**src/rtl/cfg_loader_pkg.sv**
```systemverilog
// Shared types, constants and the serial CRC-16-CCITT step for the chain loader.
package cfg_loader_pkg;

  typedef enum logic [1:0] {
    IDLE     = 2'd0,
    LOAD     = 2'd1,
    READBACK = 2'd2
  } state_t;

  localparam logic [15:0] CRC16_POLY = 16'h1021;
  localparam logic [15:0] CRC16_INIT = 16'hFFFF;

  // One MSB-first serial update of the CRC register.
  function automatic logic [15:0] crc16_step(input logic [15:0] crc, input logic bit_in);
    return {crc[14:0], 1'b0} ^ (((crc[15] ^ bit_in) == 1'b1) ? CRC16_POLY : 16'h0000);
  endfunction

endpackage

```
**src/rtl/cfg_crc16_serial.sv**
```systemverilog
// Bit-serial CRC-16-CCITT accumulator; clear has priority over enable.
module cfg_crc16_serial
  import cfg_loader_pkg::*;
(
  input  logic        i_clk,
  input  logic        i_rst,
  input  logic        i_clr,
  input  logic        i_en,
  input  logic        i_bit,
  output logic [15:0] o_crc
);

  logic [15:0] r_crc;

  always_ff @(posedge i_clk) begin
    if (i_rst || i_clr) begin
      r_crc <= CRC16_INIT;
    end else if (i_en) begin
      r_crc <= crc16_step(r_crc, i_bit);
    end
  end

  assign o_crc = r_crc;

endmodule

```
**src/rtl/cfg_chain_loader.sv**
```systemverilog
// Serialises config words into the switch-box scan chain, then rotates the chain once
// to compare a readback CRC against the load CRC.
//   state    | meaning
//   IDLE     | waiting for start; CRCs held at init
//   LOAD     | accepting words, shifting them in bit 0 first
//   READBACK | feeding chain tail back to head for one full rotation
module cfg_chain_loader
  import cfg_loader_pkg::*;
#(
  parameter int WORD_W     = 32,
  parameter int CHAIN_BITS = 128
) (
  input  logic              i_prog_clk,
  input  logic              i_rst,
  input  logic              i_start,
  input  logic [WORD_W-1:0] i_cfg_data,
  input  logic              i_cfg_valid,
  output logic              o_cfg_ready,
  output logic              o_prog_in,
  output logic              o_prog_en,
  input  logic              i_chain_tail,
  output logic              o_busy,
  output logic              o_done,
  output logic              o_crc_ok,
  output logic [15:0]       o_crc_val
);

  localparam int NWORDS = CHAIN_BITS / WORD_W;
  localparam int CW     = $clog2(CHAIN_BITS + 1);
  localparam int IW     = $clog2(WORD_W);
  localparam int AW     = $clog2(NWORDS + 1);
  localparam logic [CW-1:0] CNT_LAST = CW'(CHAIN_BITS - 1);
  localparam logic [IW-1:0] IDX_LAST = IW'(WORD_W - 1);
  localparam logic [AW-1:0] ACC_MAX  = AW'(NWORDS);

  state_t            r_state;
  state_t            w_state_nxt;
  logic [WORD_W-1:0] r_word;
  logic              r_full;
  logic [IW-1:0]     r_idx;
  logic [CW-1:0]     r_cnt;
  logic [AW-1:0]     r_acc;
  logic              r_prog_en;
  logic              r_done;
  logic              r_crc_ok;
  logic [15:0]       r_crc_val;

  logic              w_shift_l;
  logic              w_shift_r;
  logic              w_cnt_end;
  logic              w_last_bit;
  logic              w_ready;
  logic              w_accept;
  logic              w_full_nxt;
  logic              w_en_nxt;
  logic              w_prog_in;
  logic [15:0]       w_crc_l;
  logic [15:0]       w_crc_r;

  assign w_shift_l  = (r_state == LOAD) && r_full;
  assign w_shift_r  = (r_state == READBACK);
  assign w_cnt_end  = (r_cnt == CNT_LAST);
  assign w_last_bit = w_shift_l && (r_idx == IDX_LAST);

  always_ff @(posedge i_prog_clk) begin
    if (i_rst) begin
      r_state <= IDLE;
    end else begin
      r_state <= w_state_nxt;
    end
  end

  always_comb begin
    w_state_nxt = r_state;
    case (r_state)
      IDLE:     if (i_start) w_state_nxt = LOAD;
      LOAD:     if (w_shift_l && w_cnt_end) w_state_nxt = READBACK;
      READBACK: if (w_cnt_end) w_state_nxt = IDLE;
      default:  w_state_nxt = IDLE;
    endcase
  end

  always_comb begin
    w_ready    = (r_state == LOAD) && (r_acc != ACC_MAX) && (!r_full || w_last_bit);
    w_accept   = w_ready && i_cfg_valid;
    w_prog_in  = 1'b0;
    if (r_state == LOAD) begin
      w_prog_in = r_word[r_idx];
    end else if (r_state == READBACK) begin
      w_prog_in = i_chain_tail;
    end
    w_full_nxt = r_full;
    if (w_accept) begin
      w_full_nxt = 1'b1;
    end else if (w_last_bit) begin
      w_full_nxt = 1'b0;
    end
    // prog_en is a flop: precompute what the decode will be next cycle
    w_en_nxt   = ((w_state_nxt == LOAD) && w_full_nxt) || (w_state_nxt == READBACK);
  end

  always_ff @(posedge i_prog_clk) begin
    if (i_rst) begin
      r_word    <= '0;
      r_full    <= 1'b0;
      r_idx     <= '0;
      r_cnt     <= '0;
      r_acc     <= '0;
      r_prog_en <= 1'b0;
      r_done    <= 1'b0;
      r_crc_ok  <= 1'b0;
      r_crc_val <= '0;
    end else begin
      r_done    <= 1'b0;
      r_prog_en <= w_en_nxt;
      case (r_state)
        IDLE: begin
          r_full <= 1'b0;
          r_idx  <= '0;
          r_cnt  <= '0;
          r_acc  <= '0;
          if (i_start) begin
            r_crc_ok  <= 1'b0;
            r_crc_val <= '0;
          end
        end
        LOAD: begin
          if (w_accept) begin
            r_word <= i_cfg_data;
            r_acc  <= r_acc + 1'b1;
          end
          r_full <= w_full_nxt;
          if (w_shift_l) begin
            r_idx <= r_idx + 1'b1;
            r_cnt <= w_cnt_end ? '0 : r_cnt + 1'b1;
          end
        end
        READBACK: begin
          r_cnt <= w_cnt_end ? '0 : r_cnt + 1'b1;
          if (w_cnt_end) begin
            // last tail bit is folded in here so the verdict lands with done
            r_done    <= 1'b1;
            r_crc_ok  <= (crc16_step(w_crc_r, i_chain_tail) == w_crc_l);
            r_crc_val <= w_crc_l;
          end
        end
        default: ;
      endcase
    end
  end

  cfg_crc16_serial u_crc_l (
    .i_clk (i_prog_clk),
    .i_rst (i_rst),
    .i_clr (r_state == IDLE),
    .i_en  (w_shift_l),
    .i_bit (w_prog_in),
    .o_crc (w_crc_l)
  );

  cfg_crc16_serial u_crc_r (
    .i_clk (i_prog_clk),
    .i_rst (i_rst),
    .i_clr (r_state == IDLE),
    .i_en  (w_shift_r),
    .i_bit (i_chain_tail),
    .o_crc (w_crc_r)
  );

  assign o_cfg_ready = w_ready;
  assign o_prog_in   = w_prog_in;
  assign o_prog_en   = r_prog_en;
  assign o_busy      = (r_state != IDLE);
  assign o_done      = r_done;
  assign o_crc_ok    = r_crc_ok;
  assign o_crc_val   = r_crc_val;

endmodule

```
**config.mk**
```make
export PLATFORM = asap7
export DESIGN_NAME = cfg_chain_loader
export DESIGN_NICKNAME = d
export VERILOG_FILES = /design/src/rtl/cfg_loader_pkg.sv /design/src/rtl/cfg_crc16_serial.sv /design/src/rtl/cfg_chain_loader.sv
export SDC_FILE = /design/constraint.sdc
export NUM_CORES = 1
export LEC_CHECK = 0
export BUFFER_PORTS_ARGS = -buffer_cell BUFx2_ASAP7_75t_R
export CORE_MARGIN = 1.2
export CORE_UTILIZATION = 45
export CORNER = TC
export CTS_BUF_LIST = BUFx4_ASAP7_75t_R BUFx8_ASAP7_75t_R
export CTS_CLUSTER_DIAMETER = 25
export CTS_CLUSTER_SIZE = 25
export DETAILED_ROUTE_END_ITERATION = 8
export GPL_ROUTABILITY_DRIVEN = 0
export PLACE_DENSITY = 0.61
export SKIP_CTS_REPAIR_TIMING = 1
export SYNTH_ARGS = -nofsm -noshare
export SYNTH_HDL_FRONTEND = slang
export SYNTH_HIERARCHICAL = 1
export SYNTH_MINIMUM_KEEP_SIZE = 0
export SYNTH_SLANG_ARGS = --single-unit
export TNS_END_PERCENT = 20
```
**constraint.sdc**
```tcl
# times in ps, capacitances in fF
create_clock -name i_prog_clk -period 450 [get_ports i_prog_clk]
set_input_delay 45 -clock i_prog_clk [delete_from_list [all_inputs] [get_ports i_prog_clk]]
set_output_delay 45 -clock i_prog_clk [all_outputs]
set_load 5 [all_outputs]
```
* Word-level counts from Yosys, hierarchy flattened
Index checks and enable logic that the tools add are counted.
Storage, ports and cells: memories kept 0, memory bits (read-only) 0, RAM bits 0, latch bits 0, logic and storage cells 82, output and inout port bits 22, input bits 37, flip-flop bits (word level) 102
Operators by class: bitwise operators 5, multiplexer cells 27, magnitude comparators 1, div/mod/pow operators 0, $mul 0, equality and inequality tests 12, shift operators 0, reduce and logical (&&, ||, !) cells 22, add/subtract/negate cells 3
Operator list (count):
- 2-to-1 mux 16 bit | 2
- one-hot mux 16 bit (2 select lines) | 1
- 2-to-1 mux 13 bit | 2
- one-hot mux 8 bit (3 select lines) | 1
- == test 16 bit | 1
- 2-to-1 mux 8 bit | 2
- bitwise XOR 16 x 13 -> 16 bit | 1
- bitwise XOR 16 bit | 1
- one-hot mux 5 bit (2 select lines) | 1
- adder 8 x 1 -> 8 bit, second input constant | 1
- == test 8 x 7 -> 1 bit, second input constant | 1
- 2-to-1 mux 1 bit | 8
- != test 2 bit, second input constant | 4
- AND reduction 2 bit | 4
- logical AND 1 bit | 7
- < comparator 5 x 6 -> 1 bit, second input constant | 1
- 2-to-1 mux 2 bit | 3
- one-hot mux 2 bit (3 select lines) | 1
- one-hot mux 3 bit (2 select lines) | 1
- nonzero test 2 bit | 3
- adder 5 x 1 -> 5 bit, second input constant | 1
- binary-select mux 1 bit (select 5 bit) | 1
- == test 5 bit, second input constant | 1
- 2-to-1 mux 5 bit | 1
- other kinds (14) | 20

* Longest topological paths before layout
Gate-level depths: netlist of the first run.
depth in word-level cells 9, gate-level depth with buffers 11, gate-level depth less buffers 9

* By module
The synthesis of the first run kept the hierarchy.
By module, submodules not included:
- cfg_chain_loader | cells an instance 433, seq. area each 20.412 sq um, instances 1, area each 53.465 sq um
- cfg_crc16_serial | cells an instance 87, seq. area each 4.666 sq um, instances 2, area each 10.731 sq um

* Worst setup path before layout of the first run
OpenSTA, ideal clock, no wires.
kind register -> register, from register r_idx[0], to register u_crc_l.r_crc[12] (netlist: u_crc_l/o_crc[12]), arrival 356.1 ps, required time 430.5 ps, path buffers 2, setup time 19.5 ps, setup slack 74.3 ps, clock period less this slack 375.7 ps, stages on the path, launching flop included 12, path through DFFHQNx1 -> BUFx4f -> BUFx3 -> NAND2x1 -> OA211x2 -> OA21x2 -> OA21x2 -> OR4x1 -> OA211x2 -> XNOR2x1 -> XNOR2x2 -> AO21x1
On the way: word-level cells in the longest chain between the ends 6
RTL lines:
- start: declaration | RTL line cfg_chain_loader.sv:40 | logic [IW-1:0] r_idx;
- start signal: assignment | RTL line cfg_chain_loader.sv:134 | r_idx <= r_idx + 1'b1;
- binary-select mux 1 bit (select 5 bit) | RTL line cfg_chain_loader.sv:88 | w_prog_in = r_word[r_idx];
- 2-to-1 mux 1 bit (implied by the code) | RTL line cfg_chain_loader.sv:88
- 2-to-1 mux 1 bit | RTL line cfg_chain_loader.sv:87 | if (r_state == LOAD) begin
- named net o_prog_in | RTL line cfg_chain_loader.sv:19 | output logic o_prog_in,
- bitwise XOR 1 bit | RTL line cfg_loader_pkg.sv:15 | return {crc[14:0], 1'b0} ^ (((crc[15] ^ bit_in) == 1'b1) ? CRC16_POLY : 16'h0000);
- 2-to-1 mux 13 bit | RTL line cfg_loader_pkg.sv:15
- bitwise XOR 16 bit | RTL line cfg_loader_pkg.sv:15
- end signal: assignment | RTL line cfg_crc16_serial.sv:19 | r_crc <= crc16_step(r_crc, i_bit);
- end: declaration | RTL line cfg_crc16_serial.sv:13 | logic [15:0] r_crc;
The timed path passes the listed nets, and every way through them passes these cells. The select of a mux whose other input is x is not followed. A chain may end at the register's enable or synchronous reset.

* Worst setup path after layout of the first run
from register r_idx[0], to output o_prog_in
On the way: word-level cells in the longest chain between the ends 3
RTL lines (RTL line):
- binary-select mux 1 bit (select 5 bit) | cfg_chain_loader.sv:88
- 2-to-1 mux 1 bit (implied by the code) | cfg_chain_loader.sv:88
- 2-to-1 mux 1 bit | cfg_chain_loader.sv:87
- end: declaration | cfg_chain_loader.sv:19
No other way between the ends. The select of a mux whose other input is x is not followed.

==> run summary, run 1 <==
Run status: complete, no violations
Final net count: 685
Maximum vdd drop: 1.67 mV
DIE AREA: 234 um^2
Number of max-slew violations in the final report: 0
Prevailing post-synth register cell: DFFHQNx1
Worst relative slew slack: 0.482
R2R Path End: u_crc_l/o_crc[12]
Initial drt markers: 121
Vias in the first global route: 4692
Die Ht: 15.3 um
Most area-hungry cell type in the Yosys netlist: DFFHQNx1
Diodes inserted: 0
1st-pass router iterations: 4
Synthesis Warnings: 34
Worst hold stages: 2
Startpoint Class: register
Skew final: 5.24 ps
Crit path kind: reg -> out
Maximum level of the CTS H-tree: 3
Leakage Power: 78.6 nW
Area grow syn2layout: 7.41%
Max-cap violations: 0
Final Cycle Share: 0.963
CP endpoint kind: output port
Worst Hold Class: in -> reg
Dpl hpwl: 962 um
Clock sinks: 102
Seq cells post-synth: 102
Critical Path AT: 388 ps
Final Hold Viols: 0
Share of cells above drive strength 1: 0.373
Syn_nets: 644
Final wirelength: 1330 um
Total power: 0.462 mW
WL M4: 77 um
Drt wl/cell: 1.79 um
Die Wd: 15.3 um
Post-synthesis instance total: 607
M3 Wirelength: 663 um
Final Util: 0.493
Critical-path cell list: BUFx4f -> NAND2x1 -> OA211x2 -> OA21x2 -> OA21x2 -> OR4x1 -> OA211x2 -> BUFx2
Worst-margin pin slew: 166 ps
First-pass GRT wire length: 2160 um
Max Clock Freq: 2310 MHz
Crit-path slowest cell: DFFHQNx1
Overflow after GRT: 0
M2 WL: 554 um
Clock slew at the register clock pins of the worst setup and hold paths: 30 ps
Vias per inst: 6.49
R2r worst-path depth: 10
Gr usage total: 0.0709
Post-route ant nets: 0
Syn Area/Cell: 0.123 um^2
Initial Util: 0.459
Pwr Density: 5740 mW/mm^2
Unique cell type count in the Yosys netlist: 32
Top cells by area, synth: DFFHQNx1 40%, OA211x2 8.1%, NAND2x1 7.9%, INVx1 5.1%, AO21x1 4.8%
Post-synth top area share: 0.397
Worst reg-to-reg setup slack: 71 ps
CTS tree: built
Period minus WS final: 433 ps
Clk root buf: BUFx4
Post-synthesis async set-or-reset flop share: 0
Worst Hold Endpoint: r_word[28]
Setup TNS Final: 0 ps
I/O Buffers: 58
Area of the core: 163 um^2
Io pins: 59
Largest net degree at the start of global routing: 57
HP Start: i_cfg_data[28]
Max stage delay on crit path: 71 ps
Critical Path RT: 405 ps
R2R Path Start: r_idx[0]
Row cnt: 47
Synthesized cell area: 74.9 um^2
CTS buffer count: 9
Finished Cell Area: 80.5 um^2
CTS Buffer Depth: 2
Placement Cell Area: 79.1 um^2
Clk Latency, worst-skew pair: 67 ps
Via Count: 4836
Seq/Total Area, Yosys: 0.397
RSZ-0062 raised after global routing: false
CP max FO: 23
Final setup violating endpoints: 0
Remaining DRCs: 0
[layout by cell type (no fill, tap or decap), drive strengths merged, types with 19 or more instances in the layout]
| cell | instances |
|---|---|
| NAND2 | 68 |
| BUF | 78 |
| AO21 | 42 |
| OA21 | 31 |
| DFFHQN | 102 |
| INV | 95 |
| NOR2 | 28 |
| AND3 | 29 |
| AND2 | 37 |
| OR2 | 19 |
| OA211 | 52 |
[metrics by stage]
| step | hold slack [ps] | cells | setup WS, ps |
|---|---|---|---|
| after detailed placement | 60.0 | 730 | 64.5 |
| after floorplan | 57.5 | 607 | 74.3 |
| after global routing | 0.0450 | 745 | 3.05 |
| after global placement | 58.9 | 730 | 68.6 |
| after CTS | 3.70 | 744 | 8.77 |
| final | 5.17 | 745 | 16.5 |
[sequential cells by signal (all words and copies together) (netlist names), 2 cells and up]
name / cells
r_state: 2
u_crc_r/o_crc: 16
r_acc: 3
r_idx: 5
o_crc_val: 16
u_crc_l/o_crc: 16
r_word: 32
r_cnt: 8
[power breakdown]
group          leakage (nW)  total [mW]  internal, mW  switching [mW]
Combinational          54.9      0.0499        0.0237          0.0262
Clock                  1.53       0.132        0.0441          0.0878
Sequential             22.2       0.280         0.275         0.00486
Total                  78.6       0.462         0.343           0.119
[worst max path at each step]
stage / startpoint / to / slack, ps / cells after the start
floorplan: r_idx[0] / u_crc_l/o_crc[12] / 74 / 11
global placement: r_idx[0] / u_crc_l/o_crc[12] / 69 / 10
detailed placement: r_idx[0] / u_crc_l/o_crc[12] / 64 / 10
CTS: r_idx[0] / o_prog_in / 9 / 8
global route: r_idx[0] / o_prog_in / 3 / 8
finish: r_idx[0] / o_prog_in / 17 / 8
[kinds of logic (layout without fill, tap and decap cells)]
group | count (synthesis) | in the layout | share of synthesized area
XOR/XNOR | 19 | 19 | 0.0411
flip-flops | 102 | 102 | 0.397
AO/OA/AOI/OAI | 147 | 147 | 0.209
AND/OR/NAND/NOR | 210 | 210 | 0.250
buffers and inverters | 129 | 173 | 0.104
[worst max-delay path: cells and delay by family (launching register included)]
family / cells / cell delay [ps]
and+or+nand+nor: 2 / 49
DFF: 1 / 71
AOI/OAI and AO/OA: 4 / 126
buffers and inverters: 2 / 73
[cell type report]
class / count / area (um^2)
fillers: 919 / 82.6
multi-input cells: 376 / 37.4
flip-flops and latches: 102 / 29.7
repair buffers: 68 / 5.18
inverters: 91 / 4.08
well taps: 94 / 2.74
clock buffers: 10 / 1.02
clock inverters: 4 / 0.306
[per-layer routing]
layer,GRT usage,up-vias,part of all wire
M1,-,2052,-
M2,0.154,2603,0.42
M3,0.145,140,0.50
M4,0.0250,41,0.058
M5,0.0206,0,0.028
M6,0,0,0
M7,0,-,0
[cells in the mapped netlist (2+ instances only)]
library cell    n
XNOR2x2        14
DFFHQNx1      102
AOI21x1         5
INVx4           2
AO221x1         2
AND2x2         37
BUFx6f          7
OAI21x1        10
AND4x1          2
AND5x1          2
AO21x1         41
XNOR2x1         2
NOR2x1         28
BUFx8           2
NAND2x1        68
OA211x2        52
OR3x1          16
OR4x1           7
AND3x1         29
XOR2x2          3
AO22x1          4
INVx1          88
OR2x2          19
OA21x2         31
BUFx2          17
BUFx3          11
No activity file was read; power rests on OpenSTA's default activity.
==> run 2, diff against run 1 <==
--- a/config.mk
+++ b/config.mk
@@ -6,6 +6,7 @@
 export NUM_CORES = 1
 export LEC_CHECK = 0
 export BUFFER_PORTS_ARGS = -buffer_cell BUFx2_ASAP7_75t_R
+export CORE_ASPECT_RATIO = 2
 export CORE_MARGIN = 1.2
 export CORE_UTILIZATION = 45
 export CORNER = TC
==> run 2 against run 1 <==
Cell area up 3.7%. Sequential power about the same. Largest cell class unchanged. Worst setup slack worse by 1.3 ps. Largest power group unchanged. Maximum frequency down 0.30%. Highest routed layer unchanged. Critical endpoint unchanged. Final cell count up 7.9%. First-iteration DRC count down 23%.
==> run summary, run 2 (synthesized netlist as in run 1, its figures left out) <==
DIE AREA: 238 um^2 (was 234 um^2)
Worst Hold Class: in -> reg (unchanged)
Pwr Density: 5760 mW/mm^2 (was 5740 mW/mm^2)
Gr usage total: 0.0749 (was 0.0709)
Crit-path slowest cell: DFFHQNx1 (unchanged)
R2R Path Start: r_idx[0] (unchanged)
Worst Hold Endpoint: r_word[22] (was r_word[28])
Die Ht: 20.6 um (was 15.3 um)
Area grow syn2layout: 11.4% (was 7.41%)
Maximum vdd drop: 1.79 mV (was 1.67 mV)
Maximum level of the CTS H-tree: 3 (unchanged)
Final hold slack: 4.06 ps (was 5.17 ps)
Placement Cell Area: 80.2 um^2 (was 79.1 um^2)
CTS tree: built (unchanged)
Row cnt: 67 (was 47)
R2r worst-path depth: 10 (unchanged)
Final setup violating endpoints: 0 (unchanged)
I/O Buffers: 58 (unchanged)
Most frequent cells in the layout: 102 x DFFHQNx1, 88 x INVx1, 73 x BUFx2 (was 102 x DFFHQNx1, 88 x INVx1, 68 x NAND2x1)
Io pins: 59 (unchanged)
CTS Buffer Depth: 2 (unchanged)
CP endpoint kind: output port (unchanged)
Remaining DRCs: 0 (unchanged)
WP buf/inv: 2 (unchanged)
Clock slew at the register clock pins of the worst setup and hold paths: 33 ps (was 30 ps)
Post-route ant nets: 0 (unchanged)
Largest net degree at the start of global routing: 53 (was 57)
Initial drt markers: 93 (was 121)
First-pass GRT wire length: 2300 um (was 2160 um)
Clk Latency, worst-skew pair: 69 ps (was 67 ps)
Worst-margin pin slew: 168 ps (was 166 ps)
Max-cap violations: 0 (unchanged)
Overflow after GRT: 0 (unchanged)
RSZ-0062 raised after global routing: false (unchanged)
Setup TNS Final: 0 ps (unchanged)
Dpl hpwl: 1100 um (was 962 um)
HP Start: i_cfg_data[22] (was i_cfg_data[28])
Leakage Power: 80.6 nW (was 78.6 nW)
Clock sinks: 102 (unchanged)
Die Wd: 11.5 um (was 15.3 um)
Diodes inserted: 0 (unchanged)
Share of cells above drive strength 1: 0.391 (was 0.373)
Clk root buf: BUFx4 (unchanged)
Crit path kind: reg -> out (unchanged)
R2R Path End: u_crc_l/o_crc[5] (was u_crc_l/o_crc[12])
Max Clock Freq: 2300 MHz (was 2310 MHz)
Final Hold Viols: 0 (unchanged)
Via Count: 4981 (was 4836)
Final Util: 0.508 (was 0.493)
Largest register FFs: 32 (unchanged)
Most common cell after layout, fill and taps aside: DFFHQNx1 (unchanged)
Final Cycle Share: 0.966 (was 0.963)
CP max FO: 23 (unchanged)
Worst reg-to-reg setup slack: 69 ps (was 71 ps)
Drt wl/cell: 1.81 um (was 1.79 um)
Finished Cell Area: 83.4 um^2 (was 80.5 um^2)
CTS buffer count: 9 (unchanged)
Worst relative slew slack: 0.474 (was 0.482)
Vias per inst: 6.20 (was 6.49)
Period minus WS final: 435 ps (was 433 ps)
Final net count: 702 (was 685)
Area of the core: 164 um^2 (was 163 um^2)
Number of max-slew violations in the final report: 0 (unchanged)
1st-pass router iterations: 4 (unchanged)
Vias in the first global route: 4736 (was 4692)
Run status: complete, no violations (unchanged)
Crit path max-delay family: compound AO/OA/AOI/OAI gates (unchanged)
Biggest register: r_word (unchanged)
Startpoint Class: register (unchanged)
Critical Path RT: 405 ps (about the same)
Critical-path cell list: BUFx5 -> NAND2x1 -> OA211x2 -> OA21x2 -> OA21x2 -> OR4x1 -> OA211x2 -> BUFx2 (was BUFx4f -> NAND2x1 -> OA211x2 -> OA21x2 -> OA21x2 -> OR4x1 -> OA211x2 -> BUFx2)
Initial Util: 0.457 (was 0.459)
Final wirelength: 1450 um (was 1330 um)
Max stage delay on crit path: 69 ps (was 71 ps)
Worst hold stages: 2 (unchanged)
Skew final: 5.37 ps (was 5.24 ps)
Critical Path AT: 390 ps (was 388 ps)
[run 2: per-layer routing]
layer | share of wire | wire length [um] | GRT usage | vias up
M2 | 0.34 | 488 | 0.133 | 2726
M1 | - | - | - | 2088
M6 | 0 | 0 | 0 | 0
M7 | 0 | 0 | 0 | -
M4 | 0.041 | 60 | 0.0199 | 29
M5 | 0.032 | 46 | 0.0246 | 0
M3 | 0.59 | 858 | 0.180 | 138
[run 2: power breakdown]
group / total [mW] / switching [mW] / internal, mW
Sequential: 0.280 / 0.00488 / 0.275
Clock: 0.147 / 0.101 / 0.0461
Combinational: 0.0529 / 0.0274 / 0.0254
Total: 0.480 / 0.134 / 0.347
[run 2: final cells by class]
class                           count  area, um^2
Clock inverter                      7       0.919
Fill cell                         917        80.7
Timing Repair Buffer               85        6.46
Inverter                           91        4.08
Clock buffer                        9       0.919
Sequential cell                   102        29.7
Multi-Input combinational cell    376        37.4
Tap cell                          134        3.91
[run 2: worst max-delay path by stage]
stage                   from  cells past startpoint                end
CTS                 r_idx[0]                      8          o_prog_in
global placement    r_idx[0]                     10   u_crc_l/o_crc[5]
finish              r_idx[0]                      8          o_prog_in
detailed placement  r_idx[0]                     10  u_crc_l/o_crc[12]
global route        r_idx[0]                      8          o_prog_in
floorplan           r_idx[0]                     11  u_crc_l/o_crc[12]
[run 2: through the flow]
step,std cells,setup slack [ps],power (mW)
after CTS,786,2.47,0.480
after global placement,770,65.4,0.342
final,804,15.2,0.480
after floorplan,607,74.3,0.334
after detailed placement,770,60.4,0.343
after global routing,804,3.14,0.493
==> run 3, diff against run 2 <==
==> constraint.sdc (replaced) <==
# times in ps, capacitances in fF
create_clock -name i_prog_clk -period 450 [get_ports i_prog_clk]
set_input_delay 90 -clock i_prog_clk [delete_from_list [all_inputs] [get_ports i_prog_clk]]
set_output_delay 90 -clock i_prog_clk [all_outputs]
set_load 5 [all_outputs]
==> run 3 against run 2 <==
The flow now finishes with violations (negative setup slack). Clock skew is 0.71 ps higher. Via count is 2.8% lower. Sequential share of layout area is 0.36 points higher. Sequential power hardly changed. Wire length is 0.21% higher. Critical path type unchanged. Critical endpoint unchanged.
==> run summary, run 3 (synthesized netlist as in run 1, its figures left out) <==
RSZ-0062 raised after global routing: true (was false)
Final net count: 689 (was 702)
CTS Buffer Depth: 2 (unchanged)
M2 WL: 483 um (was 488 um)
Clock sinks: 102 (unchanged)
R2R Path End: u_crc_l/o_crc[5] (unchanged)
Critical Path AT: 368 ps (was 390 ps)
DIE AREA: 238 um^2 (unchanged)
Worst relative slew slack: 0.460 (was 0.474)
FILL cells: 919 (was 917)
Worst reg-to-reg setup slack: 63 ps (was 69 ps)
Diodes inserted: 0 (unchanged)
Final wirelength: 1460 um (was 1450 um)
Crit path from: r_idx[0] (unchanged)
Run status: complete, but fails checks (was complete, no violations)
Initial drt markers: 101 (was 93)
Maximum level of the CTS H-tree: 3 (unchanged)
Initial Util: 0.457 (unchanged)
Share of cells above drive strength 1: 0.385 (was 0.391)
Final Cycle Share: 1.02 (was 0.966)
R2r worst-path depth: 10 (unchanged)
Seq pwr share: 0.586 (was 0.583)
Most common cell after layout, fill and taps aside: DFFHQNx1 (unchanged)
Post-route worst setup slack: -7.50 ps (was 15.2 ps)
I/O Buffers: 58 (unchanged)
Crit path kind: reg -> out (unchanged)
Area grow syn2layout: 10.3% (was 11.4%)
CP endpoint kind: output port (unchanged)
First-pass GRT wire length: 2310 um (was 2300 um)
Row cnt: 67 (unchanged)
Maximum vdd drop: 1.91 mV (was 1.79 mV)
1st-pass router iterations: 4 (unchanged)
Dpl hpwl: 1120 um (was 1100 um)
Post-route ant nets: 0 (unchanged)
Die Wd: 11.5 um (unchanged)
Leakage Power: 80.7 nW (was 80.6 nW)
Switching share of power: 0.267 (was 0.278)
Largest register FFs: 32 (unchanged)
Vias per inst: 6.12 (was 6.20)
Remaining DRCs: 0 (unchanged)
Int Power: 0.350 mW (was 0.347 mW)
Final setup violating endpoints: 1 (was 0)
Critical-path cell list: BUFx6f -> OA211x2 -> OR3x1 -> AND3x1 -> OR4x1 -> OA211x2 -> BUFx6f (was BUFx5 -> NAND2x1 -> OA211x2 -> OA21x2 -> OA21x2 -> OR4x1 -> OA211x2 -> BUFx2)
Biggest register: r_word (unchanged)
Clock power frac: 0.307 (about the same)
Gr usage total: 0.0754 (was 0.0749)
Via Count: 4842 (was 4981)
Io pins: 59 (unchanged)
Clk Latency, worst-skew pair: 69 ps (about the same)
CTS tree: built (unchanged)
WL M4: 57 um (was 60 um)
Startpoint Class: register (unchanged)
Crit-path slowest cell: DFFHQNx2 (was DFFHQNx1)
Max stage delay on crit path: 82 ps (was 69 ps)
R2R Path Start: r_idx[0] (unchanged)
Place WS: 43.8 ps (was 60.4 ps)
Die Ht: 20.6 um (unchanged)
Period minus WS final: 457 ps (was 435 ps)
Most frequent cells in the layout: 101 x DFFHQNx1, 87 x INVx1, 66 x NAND2x1 (was 102 x DFFHQNx1, 88 x INVx1, 73 x BUFx2)
Failing checks: negative setup slack
Clock slew at the register clock pins of the worst setup and hold paths: 31 ps (was 33 ps)
Worst-margin pin slew: 173 ps (was 168 ps)
Number of max-slew violations in the final report: 0 (unchanged)
Clk root buf: BUFx4 (unchanged)
Largest net degree at the start of global routing: 57 (was 53)
Worst Hold Class: in -> reg (unchanged)
Logic pwr share: 0.107 (was 0.110)
Vias in the first global route: 4791 (was 4736)
M3 Wirelength: 857 um (was 858 um)
Overflow after GRT: 0 (unchanged)
Drt wl/cell: 1.84 um (was 1.81 um)
CTS buffer count: 9 (unchanged)
Area of the core: 164 um^2 (unchanged)
Final Hold Viols: 0 (unchanged)
Pwr Density: 5790 mW/mm^2 (was 5760 mW/mm^2)
Sw Pwr: 0.128 mW (was 0.134 mW)
CP max FO: 8 (was 23)
Skew final: 6.08 ps (was 5.37 ps)
Critical Path RT: 360 ps (was 405 ps)
Worst setup endpoint: o_prog_in (unchanged)
Max-cap violations: 0 (unchanged)
Max Clock Freq: 2190 MHz (was 2300 MHz)
Setup TNS Final: -7.50 ps (was 0 ps)
## run 3: area by class of cell
cell class / count / area [um^2] / share of cell area
multi-input cells: 376 / 37.5 / 0.454
flip-flops and latches: 102 / 29.8 / 0.360
repair buffers: 72 / 5.70 / 0.0690
inverters: 91 / 4.10 / 0.0496
well taps: 134 / 3.91 / 0.0473
clock buffers: 10 / 1.09 / 0.0132
clock inverters: 6 / 0.554 / 0.00670
## run 3: power groups by stage
stage                     combinational (mW)  clock [mW]  sequential (mW)
after floorplan                       0.0439           0            0.290
after global placement                0.0502           0            0.292
after detailed placement              0.0506           0            0.292
after CTS                             0.0508       0.149            0.280
after global routing                  0.0539       0.156            0.281
final                                 0.0511       0.147            0.280
## run 3: routing by layer
| layer | vias to the layer above | track usage | part of all wire |
|---|---|---|---|
| M6 | 0 | 0 | 0 |
| M3 | 122 | 0.182 | 0.59 |
| M7 | - | 0 | 0 |
| M2 | 2617 | 0.130 | 0.33 |
| M5 | 0 | 0.0290 | 0.041 |
| M4 | 42 | 0.0193 | 0.039 |
| M1 | 2061 | - | - |
## run 3: stage by stage
stage	utilization	instance area (um^2)	cells	hold WS [ps]	power [mW]
3_3_place_gp	0.490	80.5	772	59.1	0.342
3_5_place_dp	0.490	80.5	772	59.6	0.343
4_1_cts	0.500	82.1	788	46.5	0.480
5_1_grt	0.504	82.6	791	43.9	0.491
2_1_floorplan	-	74.9	607	57.5	0.334
6_report	0.504	82.6	791	49.2	0.478
## run 3: worst min path at each step
stage | startpoint | to | slack, ps | depth (start not counted)
2_1_floorplan | r_cnt[7] | r_cnt[7] | 57 | 2
3_3_place_gp | r_cnt[7] | r_cnt[7] | 59 | 2
3_5_place_dp | r_cnt[7] | r_cnt[7] | 60 | 2
4_1_cts | i_cfg_data[25] | r_word[25] | 47 | 2
5_1_grt | i_cfg_data[28] | r_word[28] | 44 | 2
6_report | i_cfg_data[28] | r_word[28] | 49 | 2
## run 3: critical path, delay by kind of cell, from the launching register on
kind | cells | cell delay [ps]
flip-flops | 1 | 82
buffers and inverters | 2 | 53
AND/OR/NAND/NOR | 3 | 82
AO/OA/AOI/OAI | 2 | 80
